<file path="src/rtl/wb_pkg.sv">
// Shared types and sizes for the writeback arbiter and its register scoreboard.
package wb_pkg;

  localparam int unsigned NUM_REGS = 8;
  localparam int unsigned DIR_W    = 3;
  localparam int unsigned VDATA_W  = 64;
  localparam int unsigned SDATA_W  = 8;

  typedef struct packed {
    logic [DIR_W-1:0]   dir;
    logic               scalar;
    logic [VDATA_W-1:0] data;
  } wb_req_t;

  typedef enum logic {
    BANK_VEC = 1'b0,
    BANK_SCA = 1'b1
  } bank_t;

endpackage

</file>
<file path="src/rtl/wb_scoreboard.sv">
// Pending-write scoreboard: one bit per register in each bank, set at issue
// reservation and cleared when the bank write strobes; drives the read stall.
module wb_scoreboard
  import wb_pkg::*;
(
  input  logic             clk_i,
  input  logic             rst_i,
  input  logic             alloc_valid_i,
  input  logic [DIR_W-1:0] alloc_dir_i,
  input  logic             alloc_scalar_i,
  output logic             alloc_ready_o,
  input  logic             wr_vec_i,
  input  logic [DIR_W-1:0] wr_vec_dir_i,
  input  logic             wr_sca_i,
  input  logic [DIR_W-1:0] wr_sca_dir_i,
  input  logic [DIR_W-1:0] dir_a_i,
  input  logic [DIR_W-1:0] dir_b_i,
  input  logic [DIR_W-1:0] dir_ae_i,
  input  logic             read_i,
  input  logic             read_e_i,
  output logic             stall_o
);

  logic [NUM_REGS-1:0] pend_v_q, pend_v_d;
  logic [NUM_REGS-1:0] pend_s_q, pend_s_d;
  logic                target_pend;
  logic                alloc_fire;

  always_comb begin
    target_pend = alloc_scalar_i ? pend_s_q[alloc_dir_i] : pend_v_q[alloc_dir_i];
    alloc_ready_o = !rst_i && !target_pend;
    alloc_fire = alloc_valid_i && alloc_ready_o;
  end

  // Clears are applied first so a same-edge reservation of the same register wins.
  always_comb begin
    pend_v_d = pend_v_q;
    pend_s_d = pend_s_q;
    if (wr_vec_i) pend_v_d[wr_vec_dir_i] = 1'b0;
    if (wr_sca_i) pend_s_d[wr_sca_dir_i] = 1'b0;
    if (alloc_fire) begin
      if (bank_t'(alloc_scalar_i) == BANK_SCA) pend_s_d[alloc_dir_i] = 1'b1;
      else                                     pend_v_d[alloc_dir_i] = 1'b1;
    end
  end

  always_ff @(posedge clk_i or posedge rst_i) begin
    if (rst_i) begin
      pend_v_q <= '0;
      pend_s_q <= '0;
    end else begin
      pend_v_q <= pend_v_d;
      pend_s_q <= pend_s_d;
    end
  end

  always_comb begin
    stall_o = (read_i && (pend_v_q[dir_a_i] || pend_v_q[dir_b_i])) ||
              (read_e_i && pend_s_q[dir_ae_i]);
  end

endmodule

</file>
<file path="src/rtl/wb_arbiter.sv">
// Two-requester writeback arbiter for the vector and scalar register banks with
// round-robin on same-bank conflicts. Define WB_SCOREBOARD_EN to add the pending scoreboard.
module wb_arbiter
  import wb_pkg::*;
(
  input  logic               clk,
  input  logic               rst,
  input  logic               r0_valid,
  output logic               r0_ready,
  input  logic [DIR_W-1:0]   r0_dir,
  input  logic               r0_scalar,
  input  logic [VDATA_W-1:0] r0_data,
  input  logic               r1_valid,
  output logic               r1_ready,
  input  logic [DIR_W-1:0]   r1_dir,
  input  logic               r1_scalar,
  input  logic [VDATA_W-1:0] r1_data,
  output logic [DIR_W-1:0]   dir_esc,
  output logic [VDATA_W-1:0] data,
  output logic               signal_esc,
  output logic [DIR_W-1:0]   dir_escE,
  output logic [SDATA_W-1:0] dataE,
  output logic               signal_escE,
  input  logic               alloc_valid,
  output logic               alloc_ready,
  input  logic [DIR_W-1:0]   alloc_dir,
  input  logic               alloc_scalar,
  input  logic [DIR_W-1:0]   dir_A,
  input  logic [DIR_W-1:0]   dir_B,
  input  logic [DIR_W-1:0]   dir_AE,
  input  logic               signal_read,
  input  logic               signal_readE,
  output logic               stall
);

  wb_req_t req0, req1;
  wb_req_t vec_sel, sca_sel;
  logic    conflict, hs0, hs1;
  logic    vec_we, sca_we;
  // rr_q = 0: requester 0 wins the next same-bank conflict.
  logic    rr_q, rr_d;

  logic               sig_v_q, sig_s_q;
  logic [DIR_W-1:0]   dir_v_q, dir_s_q;
  logic [VDATA_W-1:0] data_v_q;
  logic [SDATA_W-1:0] data_s_q;

  always_comb begin
    req0 = '{dir: r0_dir, scalar: r0_scalar, data: r0_data};
    req1 = '{dir: r1_dir, scalar: r1_scalar, data: r1_data};
    conflict = r0_valid && r1_valid && (bank_t'(req0.scalar) == bank_t'(req1.scalar));
    r0_ready = !rst && (!conflict || !rr_q);
    r1_ready = !rst && (!conflict || rr_q);
    hs0 = r0_valid && r0_ready;
    hs1 = r1_valid && r1_ready;
    rr_d = conflict ? hs0 : rr_q;
  end

  always_comb begin
    vec_we  = 1'b0;
    sca_we  = 1'b0;
    vec_sel = req0;
    sca_sel = req0;
    if (hs0 && bank_t'(req0.scalar) == BANK_VEC) begin
      vec_we  = 1'b1;
      vec_sel = req0;
    end else if (hs1 && bank_t'(req1.scalar) == BANK_VEC) begin
      vec_we  = 1'b1;
      vec_sel = req1;
    end
    if (hs0 && bank_t'(req0.scalar) == BANK_SCA) begin
      sca_we  = 1'b1;
      sca_sel = req0;
    end else if (hs1 && bank_t'(req1.scalar) == BANK_SCA) begin
      sca_we  = 1'b1;
      sca_sel = req1;
    end
  end

  always_ff @(posedge clk or posedge rst) begin
    if (rst) begin
      rr_q     <= 1'b0;
      sig_v_q  <= 1'b0;
      sig_s_q  <= 1'b0;
      dir_v_q  <= '0;
      dir_s_q  <= '0;
      data_v_q <= '0;
      data_s_q <= '0;
    end else begin
      rr_q    <= rr_d;
      sig_v_q <= vec_we;
      sig_s_q <= sca_we;
      if (vec_we) begin
        dir_v_q  <= vec_sel.dir;
        data_v_q <= vec_sel.data;
      end
      if (sca_we) begin
        dir_s_q  <= sca_sel.dir;
        data_s_q <= sca_sel.data[SDATA_W-1:0];
      end
    end
  end

  assign signal_esc  = sig_v_q;
  assign dir_esc     = dir_v_q;
  assign data        = data_v_q;
  assign signal_escE = sig_s_q;
  assign dir_escE    = dir_s_q;
  assign dataE       = data_s_q;

`ifdef WB_SCOREBOARD_EN
  wb_scoreboard u_scoreboard (
    .clk_i          (clk),
    .rst_i          (rst),
    .alloc_valid_i  (alloc_valid),
    .alloc_dir_i    (alloc_dir),
    .alloc_scalar_i (alloc_scalar),
    .alloc_ready_o  (alloc_ready),
    .wr_vec_i       (sig_v_q),
    .wr_vec_dir_i   (dir_v_q),
    .wr_sca_i       (sig_s_q),
    .wr_sca_dir_i   (dir_s_q),
    .dir_a_i        (dir_A),
    .dir_b_i        (dir_B),
    .dir_ae_i       (dir_AE),
    .read_i         (signal_read),
    .read_e_i       (signal_readE),
    .stall_o        (stall)
  );
`else
  logic unused_sb;
  assign unused_sb   = ^{alloc_valid, alloc_dir, alloc_scalar, dir_A, dir_B, dir_AE,
                         signal_read, signal_readE};
  assign alloc_ready = !rst;
  assign stall       = 1'b0;
`endif

endmodule
</file>
<file path="config.mk">
export PLATFORM = ihp-sg13g2
export DESIGN_NAME = wb_arbiter
export DESIGN_NICKNAME = d
export VERILOG_FILES = /design/src/rtl/wb_pkg.sv /design/src/rtl/wb_scoreboard.sv /design/src/rtl/wb_arbiter.sv
export SDC_FILE = /design/constraint.sdc
export NUM_CORES = 1
export LEC_CHECK = 0
export BUFFER_PORTS_ARGS = -buffer_cell sg13g2_buf_2
export CAP_MARGIN = 20
export CORE_ASPECT_RATIO = 0.75
export CORE_MARGIN = 25
export CORE_UTILIZATION = 35
export CTS_CLUSTER_SIZE = 8
export DETAILED_ROUTE_END_ITERATION = 16
export GPL_TIMING_DRIVEN = 0
export PLACE_DENSITY = 0.63
export SETUP_SLACK_MARGIN = 0.05
export SLEW_MARGIN = 20
export SYNTH_ARGS = -nofsm -noshare
export SYNTH_HDL_FRONTEND = slang
export SYNTH_SLANG_ARGS = --single-unit
</file>
<file path="constraint.sdc">
create_clock -name clk -period 2.75 [get_ports clk]
set_input_delay 0.275 -clock clk [delete_from_list [all_inputs] [get_ports clk]]
set_output_delay 0.275 -clock clk [all_outputs]
set_load 0.05 [all_outputs]
</file>
# After elaboration in Yosys (flattened, before gate mapping)
# Index checks and enable logic that the tools add are counted.
# word_totals
in_bits,156
out_inout_bits,84
register_bits,81
elab_cells,33
# classes
muxes,8
eq_ne,1
reduce_logical,15
bitwise_logic,2
# op_table
cell,n
$mux 68,4
$logic_and 1x1->1,10
$mux 1,4
$logic_not 1->1,3
$logic_or 1x1->1,2
$not 1->1,2
$eq 1x1->1,1

# Longest topological paths before layout
# Gate-level depths: netlist of the first run.
# depth
ltp_word,9
mapped_depth,8
ltp_nobuf,4

# Worst setup path after synthesis of the first run
# Ideal clock, no wire load.
# synth_path
path_type,input port to flip-flop
startpoint,in rst
endpoint,reg data_s_q[7] (netlist: dataE[7])
t_arrival_ns,2.218
path_slack_ns,0.405
n_path_buf,1
required_ns,2.623
path_stages,5
setup_time_ns,0.127
cell_sequence,buf_8 > inv_1 > and4_1 > a22oi_1 > o21ai_1
# synth_between
elab_chain_cells,6
word_cells_on_any_way,11
cone_classes,mux: 4; reduce/logical: 7
# synth_rtl
element,line_no,rtl
"start, declared",wb_arbiter.sv:7,"input logic rst,"
$logic_not 1->1 (*),--,
net alloc_ready,wb_arbiter.sv:25,"output logic alloc_ready,"
$logic_and 1x1->1,wb_arbiter.sv:53,r1_ready = !rst && (!conflict || rr_q);
$logic_and 1x1->1,wb_arbiter.sv:55,hs1 = r1_valid && r1_ready;
$logic_and 1x1->1,wb_arbiter.sv:74,end else if (hs1 && bank_t'(req1.scalar) == BANK_SCA) begin
$mux 68 or $mux 1 (tied branches),wb_arbiter.sv:74,
$mux 68 or $mux 1 (tied branches),wb_arbiter.sv:71,if (hs0 && bank_t'(req0.scalar) == BANK_SCA) begin
"end signal, assigned",wb_arbiter.sv:99,data_s_q <= sca_sel.data[SDATA_W-1:0];
"end, declared",wb_arbiter.sv:46,logic [SDATA_W-1:0] data_s_q;
# The timed path passes the listed nets; every way through them passes the cells marked *.
# A chain may end at the register's enable or synchronous reset.

# Final worst setup path of the first run
# layout_path
startpoint,in rst
endpoint,out alloc_ready
# layout_between
elab_chain_cells,1
# layout_rtl
element,line_no,rtl
$logic_not 1->1,wb_arbiter.sv:134,assign alloc_ready = !rst;
"end, declared",wb_arbiter.sv:25,
# No other way between the ends.

==> results of run 1 <==
## flip-flops by register name, indices dropped and copies added (netlist names)
signal and count:
dataE 8, dir_escE 3, data 64, dir_esc 3, signal_escE 1, signal_esc 1
rr_q 1
## worst reg2reg max path, stage delays in order (launching register included)
cell and delay [ns]:
dfrbpq_1 0.25, inv_1 0.11, nand2b_1 0.08, buf_8 0.09, buf_16 0.07, buf_1 0.27, buf_4 0.20, buf_1 0.24
a21oi_2 0.11, a22oi_1 0.09
## logic make-up (layout without fill, tap and decap cells)
family	count (synthesis)	in the layout
other	1	1
XOR/XNOR	1	1
AND/OR/NAND/NOR	102	102
buffers and inverters	203	519
flip-flops	81	81
AO/OA/AOI/OAI	219	219
## layer usage
metal / routed length (um) / global-route usage
Metal2: 14270 / 0.1976
Metal3: 14220 / 0.1507
Metal4: 736 / 0
Metal5: 0 / 0
## cell usage after synthesis, drive strengths merged
library cell  instances  area, um^2
inv                 144       783.8
or2                   1       9.072
a21o                  1       12.70
nand2                14       101.6
and3                  2       25.40
buf                  59       968.9
nor2                  2       14.52
o21ai                68       616.9
tielo                 1       7.258
nor3                 64       711.2
a22oi                76       824.5
a21oi                74       780.2
xnor2                 1       14.52
dfrbpq               81        3968
nand2b                5       61.69
and4                  2       29.03
nor2b                 1       12.70
nand3                 9       81.65
nand3b                2       25.40
## path summary, 6_finish.rpt
| path | startpoint | slack [ns] | endpoint | cells past startpoint |
|---|---|---|---|---|
| min in group asynchronous | rst | 0.48 | signal_escE | 3 |
| max | rst | 1.09 | alloc_ready | 6 |
| max reg2reg | rr_q | 1.11 | data[16] | 9 |
| min reg2reg | dataE[0] | 0.29 | dataE[0] | 2 |
| min | r0_data[60] | 0.15 | data[60] | 3 |
| max in group asynchronous | rst | 1.70 | dir_escE[2] | 5 |
## per-stage QoR
step / total power (uW) / TNS (ns) / worst slack (ns) / area [um^2] / cells
final: 4144 / 0 / 1.092 / 12340 / 923
after CTS: 4176 / 0 / 1.071 / 12340 / 923
after detailed placement: 2849 / 0 / 0.8592 / 11510 / 891
after global routing: 4303 / 0 / 0.9566 / 12340 / 923
after global placement: 2821 / -1.041 / -0.2591 / 11040 / 826
after floorplan: 2487 / 0 / 0.4046 / 9052 / 607
## layout by cell type, fill, tap and decap left out, types with 17 or more instances in the layout
cell | netlist | final
buf_4 | 21 | 21
inv_1 | 144 | 159
buf_16 | 1 | 17
buf_2 | 13 | 232
nor3_1 | 46 | 46
a21oi_1 | 54 | 54
nor3_2 | 18 | 18
a21oi_2 | 20 | 20
o21ai_1 | 68 | 68
buf_8 | 20 | 21
dfrbpq_1 | 81 | 81
a22oi_1 | 76 | 76
buf_1 | 4 | 69
## cell type report
cell class / count / share of cell area
Clock buffer: 17 / 0.06072
Clock inverter: 15 / 0.006616
Multi-Input combinational cell: 322 / 0.2693
Tie cell: 1 / 0.0005881
Inverter: 144 / 0.06351
Sequential cell: 81 / 0.3215
Buffer: 59 / 0.07851
Timing Repair Buffer: 284 / 0.1992
## power breakdown
part / total (uW) / switching (uW) / internal (uW)
sequential: 1860 / 63.1 / 1790
clock: 1310 / 424 / 887
combinational: 976 / 654 / 322
==> summary by stage, run 1 <==
Synth
The average instance area after synthesis is 14.91 um^2. The multiplexer share of the synthesized area is 0. Of the total synthesized cell area, the portion taken by XOR and XNOR cells is 0.001604. The synthesis-stage register bit count is 81. Of the synthesized area, sequential elements account for 0.4385.

The synthesized area is 9052 um^2. The number of distinct standard cells referenced by the synthesized netlist is 26. For this run, the number of Yosys warnings is 1. The area fraction in compound gates after synthesis is 0.2469. The simple-gate share of the synthesized area is 0.1185. The combinational family with the most area after synthesis is compound AO/OA/AOI/OAI gates.

Synthesis handed over a netlist of 607 instances. The net count after synthesis is 763.

Clock tree
The tree built by TritonCTS fans out to 81 sinks. The clock reaches the later pin of the worst-skew pair after 0.30 ns. After clock tree synthesis, the clock-pin slew on the worst setup and hold paths is 0.03 ns. The hold buffer count at CTS is 0. The maximum buffer depth of the clock tree is 2.

The total clock buffers created by CTS is 17. The root buffer cell chosen for the clock tree is buf_8. After clock tree synthesis, the setup repair step added 0 buffers. The number of H-tree levels is 4. The TritonCTS clock tree is done.

The number of gates resized after cts is 0.

Critical path
The type of destination of the critical path is an output pin. Along the worst path, the maximum fanout reaches 8. The data required time of the critical path is 2.48 ns. The kind of launch point of the worst setup path is a primary input. Traced cell by cell, the critical path runs through buf_8, inv_1, buf_1, buf_1, buf_1, buf_2. By instance count, the cell type seen most on the critical path is buf_1. The slowest stage of the critical path is the buf_1 cell. The arrival time reported for the critical path endpoint is 1.38 ns.

The critical path buffer and inverter count is 6. The worst setup path category is primary input to output pin. In this design, the largest share of critical-path delay is due to buffers and inverters.

The maximum single-stage delay on the critical path is 0.27 ns.

Cells and area
The number of nets at the end of the flow is 1066. The number of antenna diodes in the final layout is 0. In the final layout, the multi-input gates occupy 3324 um^2. Fill cells in the final layout number 1534. Relative to the synthesized area, the layout overhead comes to 36.34%.

The sequential cells in the finished layout cover a total of 3968 um^2. Of the cells placed in the final design, the portion with a size suffix greater than 1 is 0.3608. The utilization after layout is 0.4908.

Timing
Timing would allow up to 603.2 MHz. Setup violations remaining at the end of the flow were counted as 0. Measured against its own limit, the worst slew margin works out to 0.8243. For the pin with the worst max-slew slack, the measured transition is 0.4405 ns. The routed design could run at a clock period as short as 1.658 ns.

The final cycle utilization of the critical path is 0.6029. Setup repair after global routing left no endpoint under its margin. The tightest hold margin is 0.1513 ns. The count of pins over their slew limit was 0. The count of final hold-check violations came to 0. The max-fanout violation count is 1.

On the final layout, the worst clock skew is 0.007156 ns.

Placement
The congestion estimate from routability-driven global placement came to 0.5783. The number of port buffers is 219. The half-perimeter wire length after detailed placement is 24020 um.

Die
The overall die height is 189.3 um. After floorplanning, the core was sized to cover 25150 um^2. The top-level port count is 240.

The count of inserted tapcells is 0. The initialized floorplan defines 36 standard-cell rows. For this configuration, the core starts out at a cell density of 0.3600. The die span in x is 235.7 um.

The die covers 44610 um^2.

GRT
Entering global routing, the biggest net connects 17 pins. The via count of the first global-routing pass is 5595. Global routing finished with a remaining overflow of 0. The initial antenna violation count came to 0. The global-route usage over all layers is 0.08602. The first-pass GRT wire length is 42520 um.

Pwr
In this run the power density over the cells is 335.8 nW/um^2. The standby leakage power is 0.8819 uW. The largest vdd supply drop is 0.01104 V.

Routing
The routed layout has 5267 vias. The number of nets with antenna violations after detailed routing is 0. After detailed routing, the number of remaining DRC violations is 0. The detail-routed net length per standard cell is 31.66 um. The count of TritonRoute iterations in the first routing pass is 4. For this block, the initial DRC count from the detailed router was 316. The mean number of vias per cell is 5.706.

The sum of routed wire length over all layers is 29220 um.

Job
Max-cap violations in this run came to 0.

Status
The flow ran to the end, but the final reports show violations. The final reports fail on fanout limit.

Hold path
The worst hold path class is primary input to register.
Power figures use the tool's default switching activity.
==> inputs of run 2 (changes only) <==
--- a/config.mk
+++ b/config.mk
@@ -13,7 +13,7 @@
 export CTS_CLUSTER_SIZE = 8
 export DETAILED_ROUTE_END_ITERATION = 16
 export GPL_TIMING_DRIVEN = 0
-export PLACE_DENSITY = 0.63
+export PLACE_DENSITY = 0.65
 export SETUP_SLACK_MARGIN = 0.05
 export SLEW_MARGIN = 20
 export SYNTH_ARGS = -nofsm -noshare
==> constraint.sdc (replaced) <==
create_clock -name clk -period 1.5 [get_ports clk]
set_input_delay 0.15 -clock clk [delete_from_list [all_inputs] [get_ports clk]]
set_output_delay 0.15 -clock clk [all_outputs]
set_load 0.05 [all_outputs]
==> run 2 against run 1 <==
  * The flow still finishes with violations (fanout limit)
  * Die area unchanged
  * Clock power grew 85%
  * Non-clock buffer count is 7 higher
  * Design area grew 1.0%
  * Sequential share of layout area fell by 0.33 points
  * Critical path depth increased by 3
  * Flip-flop and latch count unchanged
  * Setup slack worse by 0.91 ns
  * Count of clock-buffer cells in the layout is the same
  * Routed wire length increased by 1.0%
  * Power grew 84%
  * Hold slack worse by 0.12 ns
  * Critical endpoint is now data[7]
==> summary by stage, run 2 (synthesis gave the netlist of run 1 again) <==
Status
The flow ran to the end, but the final reports show violations. The final reports fail on fanout limit.

Routing
The count of TritonRoute iterations in the first routing pass is 4 (unchanged). The total Metal4 wirelength after detailed routing is 494 um (-33%). The number of design-rule violations left by the first detailed-router iteration is 220 (-30%). The number of nets with antenna violations after detailed routing was 0 (unchanged). The Metal2 layer wirelength in the final routing came to 14490 um (+1.5%).

The uppermost layer routed is Metal4. The via total after detailed routing was 5359 (+1.7%). The sum of routed wire length over all layers is 29520 um (+1.0%). The detail-routed net length per standard cell came to 31.75 um (+0.28%). The amount of wire on Metal3 after detailed routing is 14540 um (+2.3%). The count of unresolved DRC violations after routing came to 0 (unchanged). The mean number of vias per cell is 5.762 (+0.98%).

Cells and area
The flip-flop count of the largest register after layout was 64 (unchanged). The library cell used most frequently in the layout, excluding fill and tap cells, is buf_2. Leaving out fill and tap cells, the most frequent cells in the layout are buf_2 (237), inv_1 (158), dfrbpq_1 (81). Relative to the synthesized area, the layout overhead comes to 37.74%. The total inserted antenna cells came to 0 (unchanged). The design area is 12470 um^2 (+1.0%). The share of cells above drive strength 1 was 0.3656 (+0.004811). The number of nets at the end of the flow is 1073 (+0.66%). The number of filler instances in the final layout is 1544 (+0.65%).

GRT
The global-route usage over all layers is 0.08693 (+0.0009078). The total congestion overflow after global routing is 0 (unchanged). The first-pass GRT wire length is 43080 um (+1.3%). The pin count of the biggest net entering global routing was 17 (unchanged). The via count of the first global-routing pass is 5681 (+1.5%). The initial antenna violation count is 0 (unchanged).

Placement
The routability congestion estimate from global placement is 0.5992 (+3.6%). The cell area after placement was 11520 um^2 (+0.11%). The half-perimeter wire length after detailed placement was 24050 um (+0.12%). The number of port buffers is 219 (unchanged).

Die
The count of inserted tapcells was 0 (unchanged). The total die area was 44610 um^2 (unchanged). The die span in x is 235.7 um (unchanged). The starting density of the core is 0.3600 (unchanged).

The core region area came to 25150 um^2 (unchanged). The top-level port count is 240 (unchanged). The overall die height came to 189.3 um (unchanged).

The number of placement rows is 36 (unchanged).

Timing
The count of pins over their slew limit came to 0 (unchanged). The final setup violation count is 0 (unchanged). The worst-case clock skew came to 0.003206 ns (-0.003951 ns). In the finished design, the share of the clock period the worst path needs comes to 0.8792. The max-fanout violation count is 1 (unchanged). The time the final worst path needs with I/O delays and setup is 1.319 ns. The slew at the pin with the worst max-slew slack is 0.3595 ns (-0.08105 ns). The tightest hold margin came to 0.02704 ns (-0.1243 ns). The count of final hold-check violations is 0 (unchanged). Setup repair after global routing left no endpoint under its margin. The headroom to the max-slew limit is 0.8566 (+0.03233). Based on the critical path, the design can be clocked at up to 758.3 MHz.

Clock tree
The TritonCTS clock tree is done. The tree is rooted in a buf_8. The maximum buffer depth of the clock tree is 2 (unchanged). The clock sink total was 81 (unchanged). The total clock buffers created by CTS came to 17 (unchanged). The clock latency on the worst-skew pair is 0.30 ns (about the same). The clock transition at the registers of the reported paths was 0.03 ns (about the same). The number of H-tree levels is 4 (unchanged).

The buffers inserted during post-CTS setup optimization is 0 (unchanged).

Critical path
Traced cell by cell, the critical path runs through inv_1, nand2b_1, buf_8, buf_16, buf_4, buf_8, buf_1, a21oi_1, a22oi_1. The reg2reg setup slack is 0.18 ns (-0.93 ns). The endpoint identified for the worst register-to-register timing path is data[7]. The data required time of the critical path is 1.66 ns (-0.82 ns). STA classifies the critical path startpoint as a register.

The cell with the biggest individual delay on the critical path is dfrbpq_1. The worst-path maximum fanout is 8 (unchanged). The arrival time reported for the critical path endpoint was 1.48 ns (+0.10 ns). The type of destination of the critical path is a register. The most frequent cell on the critical path is buf_8. The origin of the critical flop-to-flop path is rr_q. The maximum single-stage delay on the critical path is 0.24 ns (-0.03 ns).

The path depth of the worst reg2reg path is 9 (unchanged). The worst setup path category is register to register.

Hold path
The worst hold path cell count is 3 (unchanged). The worst hold path class is primary input to register. The worst-case hold path end point is data[52]. In this run the most critical hold path is launched from r0_data[52].

Pwr
The power density relative to cell area came to 612.6 nW/um^2 (+82%). The largest vdd supply drop was 0.01538 V (+39%). The standby leakage power came to 0.8728 uW (-1.0%).

Job
The number of maximum-capacitance constraint violations came to 0 (unchanged).
-- run 2: changes by cell type in the layout (fill, tap and decap cells not counted), sizes merged --
cell,before,now
dlygate4sd3,0,6
buf,360,361
-- run 2: cell type report --
type / instances / area [um^2] / share of cell area
multi-input combinational: 322 / 3324 / 0.2666
sequential: 81 / 3968 / 0.3182
timing repair buffer: 291 / 2580 / 0.2069
inverter: 144 / 789.3 / 0.06330
buffer: 59 / 968.9 / 0.07771
clock buffer: 17 / 749.3 / 0.06010
tie: 1 / 7.258 / 0.0005821
clock inverter: 15 / 81.65 / 0.006548
-- run 2: metrics by stage --
stage | setup slack [ns] | utilization | total power [uW] | std cells | TNS (ns)
2_1_floorplan | 0.4268 | - | 4548 | 607 | 0
3_3_place_gp | 0.2442 | 0.4392 | 5154 | 826 | 0
3_5_place_dp | -0.2637 | 0.4582 | 5228 | 892 | -11.28
4_1_cts | 0.05201 | 0.4926 | 7678 | 926 | 0
5_1_grt | 0.06610 | 0.4958 | 7927 | 930 | 0
6_report | 0.1812 | 0.4958 | 7638 | 930 | 0
-- run 2: worst max-delay path by stage --
stage                         start           to  slack, ns  depth (start not counted)
final                          rr_q      data[7]       0.18                          9
after detailed placement  r1_scalar     data[18]      -0.26                         11
after floorplan                 rst     dataE[7]       0.43                          5
after CTS                      rr_q     data[13]       0.05                          9
after global placement          rst  dir_escE[0]       0.24                          5
after global routing           rr_q      data[7]       0.07                          9
-- run 2: timing repair --
action,in CTS,in global routing
hold buffers,2,4
hold endpoints to repair,2,4
endpoints found under the setup margin,24,57
gates resized for setup,1,6
-- run 2: critical path, delay by kind of cell, from the launching register on --
kind                   cells  cell delay (ns)
flip-flops                 1             0.24
AO/OA/AOI/OAI              2             0.20
buffers and inverters      6             0.66
AND/OR/NAND/NOR            1             0.08
-- run 2: report_power, final --
part / switching [uW] / internal [uW]
Sequential: 117 / 3290
Combinational: 1200 / 601
Clock: 802 / 1630
Total: 2120 / 5510
-- run 2: routing by layer --
layer | vias up | global-route usage
Metal3 | 120 | 0.1552
Metal1 | 2731 | -
Metal2 | 2508 | 0.1953
Metal4 | 0 | 0.0006813
Metal5 | - | 0
==> inputs of run 3 (changes only) <==
--- a/config.mk
+++ b/config.mk
@@ -8,7 +8,7 @@
 export BUFFER_PORTS_ARGS = -buffer_cell sg13g2_buf_2
 export CAP_MARGIN = 20
 export CORE_ASPECT_RATIO = 0.75
-export CORE_MARGIN = 25
+export CORE_MARGIN = 24
 export CORE_UTILIZATION = 35
 export CTS_CLUSTER_SIZE = 8
 export DETAILED_ROUTE_END_ITERATION = 16
==> run 3 against run 2 <==
  * The flow still finishes with violations (fanout limit)
  * Flip-flop and latch count unchanged
  * Largest cell class unchanged
  * Global-route usage decreased by 0.20 points
  * Clock power about the same
  * Sequential share of layout area increased by 0.23 points
  * Combinational power about the same
==> summary by stage, run 3 (synthesis gave the netlist of run 1 again) <==
Routing
The amount of wire on Metal3 after detailed routing is 14440 um (-0.69%). The number of design-rule violations left by the first detailed-router iteration was 231 (+5.0%). The Metal2 layer wirelength in the final routing was 13530 um (-6.6%).

The detail-routed net length per standard cell is 30.79 um (-3.0%). The sum of routed wire length over all layers was 28480 um (-3.5%). The count of unresolved DRC violations after routing was 0 (unchanged). The via total after detailed routing is 5235 (-2.3%). The count of TritonRoute iterations in the first routing pass is 5 (+1). The total Metal4 wirelength after detailed routing is 505 um (+2.2%). The number of nets with antenna violations after detailed routing is 0 (unchanged). The mean number of vias per cell is 5.659 (-1.8%).

Die
The overall die height is 187.3 um (-1.1%). The core region area was 25210 um^2 (+0.26%). The starting density of the core came to 0.3590 (-0.0009325).

The die span in x is 233.7 um (-0.85%). The total die area is 43770 um^2 (-1.9%). The count of inserted tapcells is 0 (unchanged). The top-level port count was 240 (unchanged). The number of placement rows is 36 (unchanged).

Timing
Setup repair after global routing could not meet its margin everywhere. The max-fanout violation count was 1 (unchanged). The headroom to the max-slew limit is 0.8316 (-0.02500).

The achievable clock frequency was 743.6 MHz (-1.9%). The time the final worst path needs with I/O delays and setup is 1.345 ns (+0.02612 ns). The count of final hold-check violations is 0 (unchanged). The tightest hold margin was 0.02981 ns (+0.002762 ns).

The final cycle utilization of the critical path was 0.8966 (+0.01741). The total negative setup slack is 0 ns (unchanged). The slew at the pin with the worst max-slew slack came to 0.4222 ns (+0.06268 ns). The final setup violation count is 0 (unchanged). The count of pins over their slew limit is 0 (unchanged). The worst-case clock skew is 0.003525 ns (+0.0003196 ns).

The least setup slack across all paths after layout is 0.1551 ns (-0.02612 ns).

Placement
The half-perimeter wire length after detailed placement is 23220 um (-3.5%). The minimum setup slack after placement was -0.2464 ns (+0.01721 ns). The number of port buffers is 219 (unchanged). The routability congestion estimate from global placement is 0.5906 (-1.4%).

Status
The run finished, with violations left. The checks that failed: fanout limit.

Critical path
The data required time of the critical path came to 1.66 ns (about the same). The worst-path maximum fanout is 8 (unchanged). The kind of launch point of the worst setup path is a register. STA classifies the critical path endpoint as a register.

The arrival time reported for the critical path endpoint is 1.51 ns (+0.03 ns). The worst setup path is of the register to register kind.

Cells and area
The top cell types in the final layout, fill and taps aside, are buf_2 (241), inv_1 (158), dfrbpq_1 (81). The number of nets at the end of the flow came to 1068 (-0.47%). The flip-flop count of the largest register after layout is 64 (unchanged). The total inserted antenna cells is 0 (unchanged). The share of cells above drive strength 1 is 0.3708 (+0.005219). The most common cell after layout, fill and taps aside is buf_2. The area growth from synthesis to layout is 36.74%.

The utilization after layout is 0.4909 (-0.004882).

Pwr
The standby leakage power is 0.8825 uW (+1.1%). The largest vdd supply drop is 0.01158 V (-25%). The power density relative to cell area is 613.4 nW/um^2 (+0.14%).

The overall power consumption was 7593 uW (-0.59%).

Job
The number of maximum-capacitance constraint violations is 0 (unchanged).

GRT
The via count of the first global-routing pass came to 5657 (-0.42%). The global-route usage over all layers is 0.08492 (-0.002013). The initial antenna violation count is 0 (unchanged).

The first-pass GRT wire length is 41570 um (-3.5%). The pin count of the biggest net entering global routing is 17 (unchanged). The total congestion overflow after global routing is 0 (unchanged).

Clock tree
The clock transition at the registers of the reported paths is 0.03 ns (about the same). The hold buffer count at CTS is 0 (-2). TritonCTS built the clock tree. The number of H-tree levels came to 4 (unchanged). The maximum buffer depth of the clock tree is 2 (unchanged). The root buffer cell chosen for the clock tree is buf_8. The clock sink total is 81 (unchanged).

The total clock buffers created by CTS is 17 (unchanged). The buffers inserted during post-CTS setup optimization came to 0 (unchanged). The clock latency on the worst-skew pair was 0.29 ns (about the same).

Hold path
The worst hold path class is primary input to register.
-- run 3: cell type report --
type	count	area, um^2
Buffer	59	968.9
Fill cell	1542	12840
Clock buffer	17	749.3
Timing Repair Buffer	286	2489
Multi-Input combinational cell	322	3324
Sequential cell	81	3968
Tie cell	1	7.258
Clock inverter	15	81.65
Inverter	144	789.3
-- run 3: power by group --
group | internal, uW | switching, uW | total, uW
clock network | 1630 | 781 | 2410
registers | 3290 | 114 | 3400
logic | 594 | 1190 | 1780
total | 5510 | 2090 | 7590
-- run 3: worst paths after layout --
| kind | startpoint | endpoint | slack [ns] | cells after the start |
|---|---|---|---|---|
| worst max-delay path | rr_q | data[13] | 0.16 | 9 |
| worst min-delay path | r0_data[5] | dataE[5] | 0.03 | 3 |
| worst max register to register | rr_q | data[13] | 0.16 | 9 |
| worst min register to register | data[38] | data[38] | 0.29 | 2 |
| min in group asynchronous | rst | dataE[6] | 0.38 | 4 |
| max in group asynchronous | rst | data[40] | 0.69 | 6 |
-- run 3: per-layer routing --
layer / global-route usage / share of wire / vias to the layer above
Metal2: 0.1873 / 0.48 / 2405
Metal1: - / - / 2712
Metal4: 0 / 0.018 / 4
Metal3: 0.1549 / 0.51 / 114
Metal5: 0 / 0.000070 / -
-- run 3: critical path: stages (launching register included) --
cell      delay (ns)
dfrbpq_1        0.23
inv_1           0.10
nand2b_1        0.08
buf_8           0.09
buf_16          0.07
buf_2           0.17
buf_4           0.15
buf_2           0.16
a21oi_2         0.08
a22oi_1         0.09
-- run 3: timing repair --
item	CTS	global route
pin swaps	0	0
endpoints found under the setup margin	25	56
gates resized for setup	4	5
-- run 3: stage by stage --
stage	cell area, um^2	cells
finish	12380	925
global route	12380	925
CTS	12370	925
detailed placement	11530	893
global placement	11040	826
floorplan	9057	607
